==> config.mk <==
export PLATFORM = asap7
export DESIGN_NAME = adc_frame_aligner
export DESIGN_NICKNAME = d
export VERILOG_FILES = /design/src/rtl/adc_frame_aligner.sv
export SDC_FILE = /design/constraint.sdc
export NUM_CORES = 1
export LEC_CHECK = 0
export ABC_AREA = 1
export BUFFER_PORTS_ARGS = -buffer_cell BUFx4_ASAP7_75t_R
export CAP_MARGIN = 30
export CELL_PAD_IN_SITES_DETAIL_PLACEMENT = 0
export CELL_PAD_IN_SITES_GLOBAL_PLACEMENT = 1
export CORE_MARGIN = 3
export CORE_UTILIZATION = 48
export CORNER = WC
export DETAILED_ROUTE_END_ITERATION = 10
export GPL_ROUTABILITY_DRIVEN = 0
export HOLD_SLACK_MARGIN = 2.0
export PLACE_DENSITY = 0.9
export SKIP_LAST_GASP = 1
export SYNTH_ARGS = -nofsm -noshare
export SYNTH_HDL_FRONTEND = slang
export SYNTH_SLANG_ARGS = --single-unit
==> constraint.sdc <==
# times in ps, capacitances in fF
create_clock -name sys_clk -period 720 [get_ports sys_clk]
set_input_delay 144 -clock sys_clk [delete_from_list [all_inputs] [get_ports sys_clk]]
set_output_delay 144 -clock sys_clk [all_outputs]
set_load 1 [all_outputs]
==> src/rtl/adc_frame_aligner.sv <==
// Bitslip alignment controller for multi-lane LVDS ADC receivers.
// Watches the deserialised frame-lane word and strobes a common bitslip to
// every ISERDES lane until the frame word matches FRAME_PATTERN, then holds
// lock, monitors for lock loss and re-aligns automatically.
module adc_frame_aligner #(
  parameter int                    NUM_LANES     = 8,
  parameter int                    DATA_WIDTH    = 10,
  parameter logic [DATA_WIDTH-1:0] FRAME_PATTERN = 10'b1111100000,
  parameter int                    SLIP_WAIT     = 4,
  parameter int                    LOCK_COUNT    = 16,
  parameter int                    LOSS_COUNT    = 4,
  parameter int                    MAX_SLIPS     = 2 * DATA_WIDTH
) (
  input  logic                             sys_clk,
  input  logic                             sys_rst,
  input  logic [DATA_WIDTH-1:0]            frame_i,
  input  logic                             frame_valid_i,
  input  logic                             start_i,
  output logic [NUM_LANES:0]               bitslip_o,
  output logic                             bitslip_done,
  output logic                             align_error_o,
  output logic [$clog2(MAX_SLIPS+1)-1:0]   slip_count_o,
  output logic [7:0]                       relock_count_o
);

  localparam int SLIP_W  = $clog2(MAX_SLIPS + 1);
  localparam int MATCH_W = $clog2(LOCK_COUNT + 1);
  localparam int MISS_W  = $clog2(LOSS_COUNT + 1);
  localparam int WAIT_W  = $clog2(SLIP_WAIT + 1);

  localparam logic [MATCH_W-1:0] LOCK_LAST = MATCH_W'(LOCK_COUNT - 1);
  localparam logic [MISS_W-1:0]  LOSS_LAST = MISS_W'(LOSS_COUNT - 1);
  localparam logic [WAIT_W-1:0]  WAIT_LAST = WAIT_W'(SLIP_WAIT - 1);
  localparam logic [SLIP_W-1:0]  SLIP_MAX  = SLIP_W'(MAX_SLIPS);

  typedef enum logic [2:0] {
    CHECK  = 3'd0,
    SLIP   = 3'd1,
    WAIT   = 3'd2,
    LOCKED = 3'd3,
    ERROR  = 3'd4
  } state_t;

  state_t             state_q,  state_d;
  logic [MATCH_W-1:0] match_q,  match_d;
  logic [MISS_W-1:0]  miss_q,   miss_d;
  logic [WAIT_W-1:0]  wait_q,   wait_d;
  logic [SLIP_W-1:0]  slip_q,   slip_d;
  logic [7:0]         relock_q, relock_d;
  logic               done_q,   done_d;
  logic               err_q,    err_d;

  logic frame_match;

  assign frame_match = (frame_i == FRAME_PATTERN);

  // Next-state and counter logic; start_i overrides everything except reset
  always_comb begin
    state_d  = state_q;
    match_d  = match_q;
    miss_d   = miss_q;
    wait_d   = wait_q;
    slip_d   = slip_q;
    relock_d = relock_q;
    done_d   = done_q;
    err_d    = err_q;

    if (start_i) begin
      state_d  = CHECK;
      match_d  = '0;
      miss_d   = '0;
      wait_d   = '0;
      slip_d   = '0;
      relock_d = '0;
      done_d   = 1'b0;
      err_d    = 1'b0;
    end else begin
      case (state_q)
        CHECK: begin
          if (frame_valid_i) begin
            if (frame_match) begin
              if (match_q == LOCK_LAST) begin
                state_d = LOCKED;
                done_d  = 1'b1;
                match_d = '0;
                miss_d  = '0;
              end else begin
                match_d = match_q + 1'b1;
              end
            end else begin
              match_d = '0;
              if (slip_q == SLIP_MAX) begin
                state_d = ERROR;
                err_d   = 1'b1;
                done_d  = 1'b0;
              end else begin
                state_d = SLIP;
              end
            end
          end
        end

        SLIP: begin
          if (slip_q != SLIP_MAX) begin
            slip_d = slip_q + 1'b1;
          end
          wait_d  = '0;
          state_d = WAIT;
        end

        WAIT: begin
          if (wait_q == WAIT_LAST) begin
            wait_d  = '0;
            match_d = '0;
            state_d = CHECK;
          end else begin
            wait_d = wait_q + 1'b1;
          end
        end

        LOCKED: begin
          if (frame_valid_i) begin
            if (frame_match) begin
              miss_d = '0;
            end else if (miss_q == LOSS_LAST) begin
              done_d  = 1'b0;
              miss_d  = '0;
              match_d = '0;
              slip_d  = '0;
              if (relock_q != 8'hFF) begin
                relock_d = relock_q + 1'b1;
              end
              state_d = SLIP;
            end else begin
              miss_d = miss_q + 1'b1;
            end
          end
        end

        ERROR: begin
          err_d  = 1'b1;
          done_d = 1'b0;
        end

        default: begin
          state_d = CHECK;
        end
      endcase
    end
  end

  // State and counter registers with synchronous reset
  always_ff @(posedge sys_clk) begin
    if (sys_rst) begin
      state_q  <= CHECK;
      match_q  <= '0;
      miss_q   <= '0;
      wait_q   <= '0;
      slip_q   <= '0;
      relock_q <= '0;
      done_q   <= 1'b0;
      err_q    <= 1'b0;
    end else begin
      state_q  <= state_d;
      match_q  <= match_d;
      miss_q   <= miss_d;
      wait_q   <= wait_d;
      slip_q   <= slip_d;
      relock_q <= relock_d;
      done_q   <= done_d;
      err_q    <= err_d;
    end
  end

  // The bitslip strobe is a pure state decode, so it lasts exactly one cycle
  assign bitslip_o      = {(NUM_LANES + 1){state_q == SLIP}};
  assign bitslip_done   = done_q;
  assign align_error_o  = err_q;
  assign slip_count_o   = slip_q;
  assign relock_count_o = relock_q;

endmodule

* After elaboration in Yosys (flattened, before gate mapping)
Index checks and enable logic that the tools add are counted.
Storage, ports and cells: bits of input ports 14, output and inout port bits 24, word-level logic and storage cells 93, register bits 29
Operators by class: add/sub/neg operators 5, reductions and logical operators 15, mux-type cells 40, bitwise logic cells 2, equality and inequality tests 23
Operators by type and width (number):
- $mux 3 | 15
- $mux 5 | 8
- $ne 2x2->1 const B | 9
- $pmux 3 s5 | 1
- $pmux 5 s3 | 1
- $reduce_and 5->1 | 3
- $reduce_and 7->1 | 2
- $eq 3x2->1 const B | 4
- $pmux 3 s2 | 2
- $add 5x1->5 const B | 2
- $eq 10x10->1 const B | 1
- $mux 1 | 10
- $pmux 5 s2 | 1
- $add 8x1->8 const B | 1
- $ne 8x8->1 const B | 1
- $reduce_bool 2->1 | 4
- $add 3x1->3 const B | 2
- $ne 3x3->1 const B | 2
- $reduce_and 6->1 | 1
- $reduce_bool 3->1 | 2
- $eq 5x4->1 const B | 1
- $eq 5x5->1 const B | 1
- $ne 5x5->1 const B | 1
- $reduce_and 4->1 | 1
- other kinds (8) | 9

* Longest topological paths before layout
word-level depth 5, mapped depth 10

* Worst setup path after synthesis
No wires, ideal clock.
kind input -> register, from input port frame_i[5], to register slip_q[2], in the netlist slip_count_o[2], data required time 690.1 ps, library setup time 29.9 ps, arrival time 406.1 ps, stages 8, slack 284.0 ps, buffers on the path 0, path through AND2x2 NAND3x1 OAI21x1 NAND2x1 NAND2x2 INVx3 NAND2x1 AOI21x1
Between the ends: word-level cells in the longest chain between the ends 3
Ends and longest elaborated chain:
- start, declared | RTL line 16 | input logic [DATA_WIDTH-1:0] frame_i,
- $eq 10x10->1 | RTL line 55 | assign frame_match = (frame_i == FRAME_PATTERN);
- $ne 2x2->1 (no line)
- $reduce_and 5->1 (no line)
- end signal, assigned | RTL line 168 | slip_q <= slip_d;
- end, declared | RTL line 48 | logic [SLIP_W-1:0] slip_q, slip_d;
No other way between the ends. A chain may end at the register's enable or synchronous reset.

* Worst setup path after layout
from register state_q[0], to output port bitslip_o[2]
Between the ends: word-level cells in the longest chain between the ends 1
Ends and longest elaborated chain:
- start, declared | RTL line 44 | state_t state_q, state_d;
- start signal, assigned | RTL line 164 | state_q <= state_d;
- $eq 3x1->1 | RTL line 176 | assign bitslip_o = {(NUM_LANES + 1){state_q == SLIP}};
- end, declared | RTL line 19 | output logic [NUM_LANES:0] bitslip_o,
No other way between the ends.

==> results.sh <==
export IMPL_power_density_nw_per_um2=2180
export IMPL_dp_hpwl_um=485
export IMPL_layout_nets=310
export IMPL_hold_violations=0
export IMPL_combinationalPowerShare_pct=17.0
export IMPL_syn_nets=279
export IMPL_cp_num_buf_inv=2
export IMPL_place_ws_ps=205
export IMPL_outcome="completed"
export IMPL_cts_resized=0
export IMPL_synth_common_cells="INVx1, NAND2x1, DFFHQNx1, NOR2x1, AOI21x1"
export IMPL_crit_start="state_q[0]"
export IMPL_initial_utilization_pct=51.4
export IMPL_switching_share_pct=26.9
export IMPL_worstPathRequired_ps=576
export IMPL_seq_power_share_pct=48.4
export IMPL_vdd_ir_drop_worst_mv=0.533
export IMPL_worstHoldPathType="register to register"
export IMPL_multi_input_area_um2=19.2
export IMPL_cts_setup_buffers=0
export IMPL_globalRouteTotalUtil_pct=3.62
export IMPL_worst_pin_slew_ps=218
export IMPL_hold_start="match_q[4]"
export IMPL_netlist_area_um2=31.0
export IMPL_fin_crit_sh_pct=77.5
export IMPL_post_drt_wl_per_cell_um=1.62
export IMPL_worstSetupEndpointType="output pin"
export IMPL_num_vias=2083
export IMPL_critPathMaxStageDelay_ps=113
export IMPL_die_w_um=14.0
export IMPL_ys_seq_elements=29
export IMPL_cts_tree="built"
export IMPL_grt_setup_unrepaired="false"
export IMPL_hold_buffers=0
export IMPL_grt_pass1_vias=1950
export IMPL_crit_chain="INVx1 > AND3x1 > BUFx4"
export IMPL_cts_made_buffers=5
export IMPL_drcViolationCount=0
export IMPL_drv_cap=0
export IMPL_firstDrtPassIters=2
export IMPL_yosysWarnings=1
export IMPL_cp_arrival_ps=414
export IMPL_crit_fanout=13
export IMPL_setup_ws_ps=162
export IMPL_slowest_stage="DFFHQNx1"
export IMPL_path_clk_slew_ps=46
export IMPL_ctsLongestPathBuffers=2
export IMPL_synth_most_common_cell="INVx1"
export IMPL_slew_viol_final=0
export IMPL_drt_total_wl_um=573
export IMPL_r2r_slack_ps=261
export IMPL_diodes=0
export IMPL_vias_per_cell=5.90
export IMPL_ios=38
export IMPL_synth_flop_cell="DFFHQNx1"
export IMPL_crit_type="register to output pin"
export IMPL_grt_start_max_net_pins=15
export IMPL_drive_gt1_share_pct=28.6
export IMPL_core_area_um2=60.4
export IMPL_clk_latency_ps=76
export IMPL_setup_tns_ps=0
export IMPL_drt_iter0_drc=11
export IMPL_synthDistinctLibCells=26
export IMPL_p_clk_share_pct=34.7
export IMPL_period_minus_slack_ps=558
export IMPL_p_leak_uw=0.476
export IMPL_yosysTopAreaCell="DFFHQNx1"
export IMPL_syn_avg_cell_area_um2=0.117
export IMPL_rows=28
export IMPL_async_flop_share_pct=0
export IMPL_dieArea_um2=197
export IMPL_synth_top_area_share_pct=27.2
export IMPL_cp_start_kind="register"
export IMPL_cts_sinks=29
export IMPL_h_tree_depth=2
export IMPL_r2r_start="state_q[1]"
export IMPL_timing_critical_path_max_delay_family="buffers and inverters"
export IMPL_setup_viol=0
export IMPL_syn_to_final_growth_pct=16.3
export IMPL_max_freq_ghz=1.79
export IMPL_grt_pass1_wl_um=917
export IMPL_nFillCells=338
export IMPL_grt_overflow=0
export IMPL_seq_area_um2=8.46
export IMPL_port_buffers=37
export IMPL_netSwitchingPower_uw=21.1
export IMPL_die_y_um=14.0
export IMPL_ant_nets=0
export IMPL_ys_seq_area_share_pct=27.2
export IMPL_p_int_uw=56.9
export IMPL_cts_root_buffer_cell="BUFx2"
export IMPL_synth_area_leaders="DFFHQNx1, NAND2x1, AOI21x1"
export IMPL_skew_ps=6.58
export IMPL_synthCells=265
export IMPL_relSlewSlack_pct=31.7
[cell usage in the layout (no fill, tap or decap)]
| cell | synthesis | layout |
|---|---|---|
| BUFx4 | 0 | 37 |
| XNOR2x2 | 1 | 1 |
| AO21x1 | 16 | 16 |
| NOR2x1 | 24 | 24 |
| BUFx4f | 0 | 2 |
| DFFHQNx1 | 29 | 29 |
| AND4x1 | 2 | 2 |
| INVx2 | 2 | 2 |
| NAND2x1 | 36 | 36 |
| AOI211x1 | 1 | 1 |
| XOR2x2 | 7 | 7 |
| OR3x1 | 2 | 2 |
| AND2x2 | 10 | 10 |
| BUFx2 | 12 | 6 |
| OA21x2 | 5 | 5 |
| OAI21x1 | 12 | 12 |
| NAND2x2 | 5 | 5 |
| AND3x1 | 7 | 7 |
| INVx3 | 2 | 2 |
| NOR3x1 | 5 | 5 |
| OA211x2 | 2 | 2 |
| NOR2x2 | 3 | 3 |
| AOI21x1 | 23 | 23 |
| INVx1 | 40 | 40 |
| INVx4 | 2 | 2 |
| NAND3x1 | 15 | 15 |
| BUFx10 | 0 | 1 |
[metal layers]
metal,share of wire [%],routed length [um],track usage (%)
M7,0,0,0
M6,0,0,0
M5,4.9,28,1.32
M4,13,73,2.50
M3,42,240,6.16
M2,40,230,7.81
[final timing paths]
| kind | endpoint | depth (start not counted) |
|---|---|---|
| max | bitslip_o[2] | 3 |
| min | match_q[4] | 1 |
| max reg2reg | relock_count_o[0] | 8 |
| min reg2reg | match_q[4] | 1 |
[power groups by stage]
stage / combinational [uW] / sequential, uW / clock, uW
after floorplan: 10.1 / 39.6 / 0
after global placement: 13.5 / 39.6 / 0
after detailed placement: 13.5 / 39.6 / 0
after CTS: 13.5 / 38.0 / 27.6
after global routing: 14.1 / 38.0 / 28.9
final: 13.3 / 38.0 / 27.2
[worst reg2reg max path, stage delays in order (launching register included)]
cell      delay (ps)
DFFHQNx1         119
INVx4             26
NAND2x2           33
NOR2x2            49
NAND2x1           51
NOR2x2            60
NAND2x1           36
XOR2x2            48
NOR2x1            15
[sequential cells by signal, indices dropped and copies added, names as in the netlist]
| name | cells |
|---|---|
| state_q | 3 |
| wait_q | 3 |
| align_error_o | 1 |
| slip_count_o | 5 |
| miss_q | 3 |
| relock_count_o | 8 |
| bitslip_done | 1 |
| match_q | 5 |
[kinds of logic (layout without fill, tap and decap cells)]
kind of cell	after synthesis	count (layout)	share of synthesized area [%]
AND/OR/NAND/NOR	109	109	37.0
flip-flops	29	29	27.2
XOR/XNOR	8	8	4.13
AO/OA/AOI/OAI	59	59	20.6
buffers and inverters	60	92	11.0
[through the flow]
stage	utilization (%)	area, um2	power, uW	cells	hold WS, ps
after detailed placement	58.4	35.3	53.1	345	87.4
after CTS	59.7	36.1	79.1	353	87.2
after global routing	59.7	36.1	81.0	353	90.7
after floorplan	-	31.0	49.7	265	83.4
after global placement	58.4	35.3	53.1	345	86.9
final	59.7	36.1	78.5	353	87.0
[final cells by class]
class | instances | share of cell area, %
Multi-Input combinational cell | 176 | 53.1
Sequential cell | 29 | 23.4
Timing Repair Buffer | 38 | 10.7
Inverter | 46 | 6.06
Tap cell | 56 | 4.52
Clock buffer | 8 | 2.22
(Power assumes the default switching activity.)
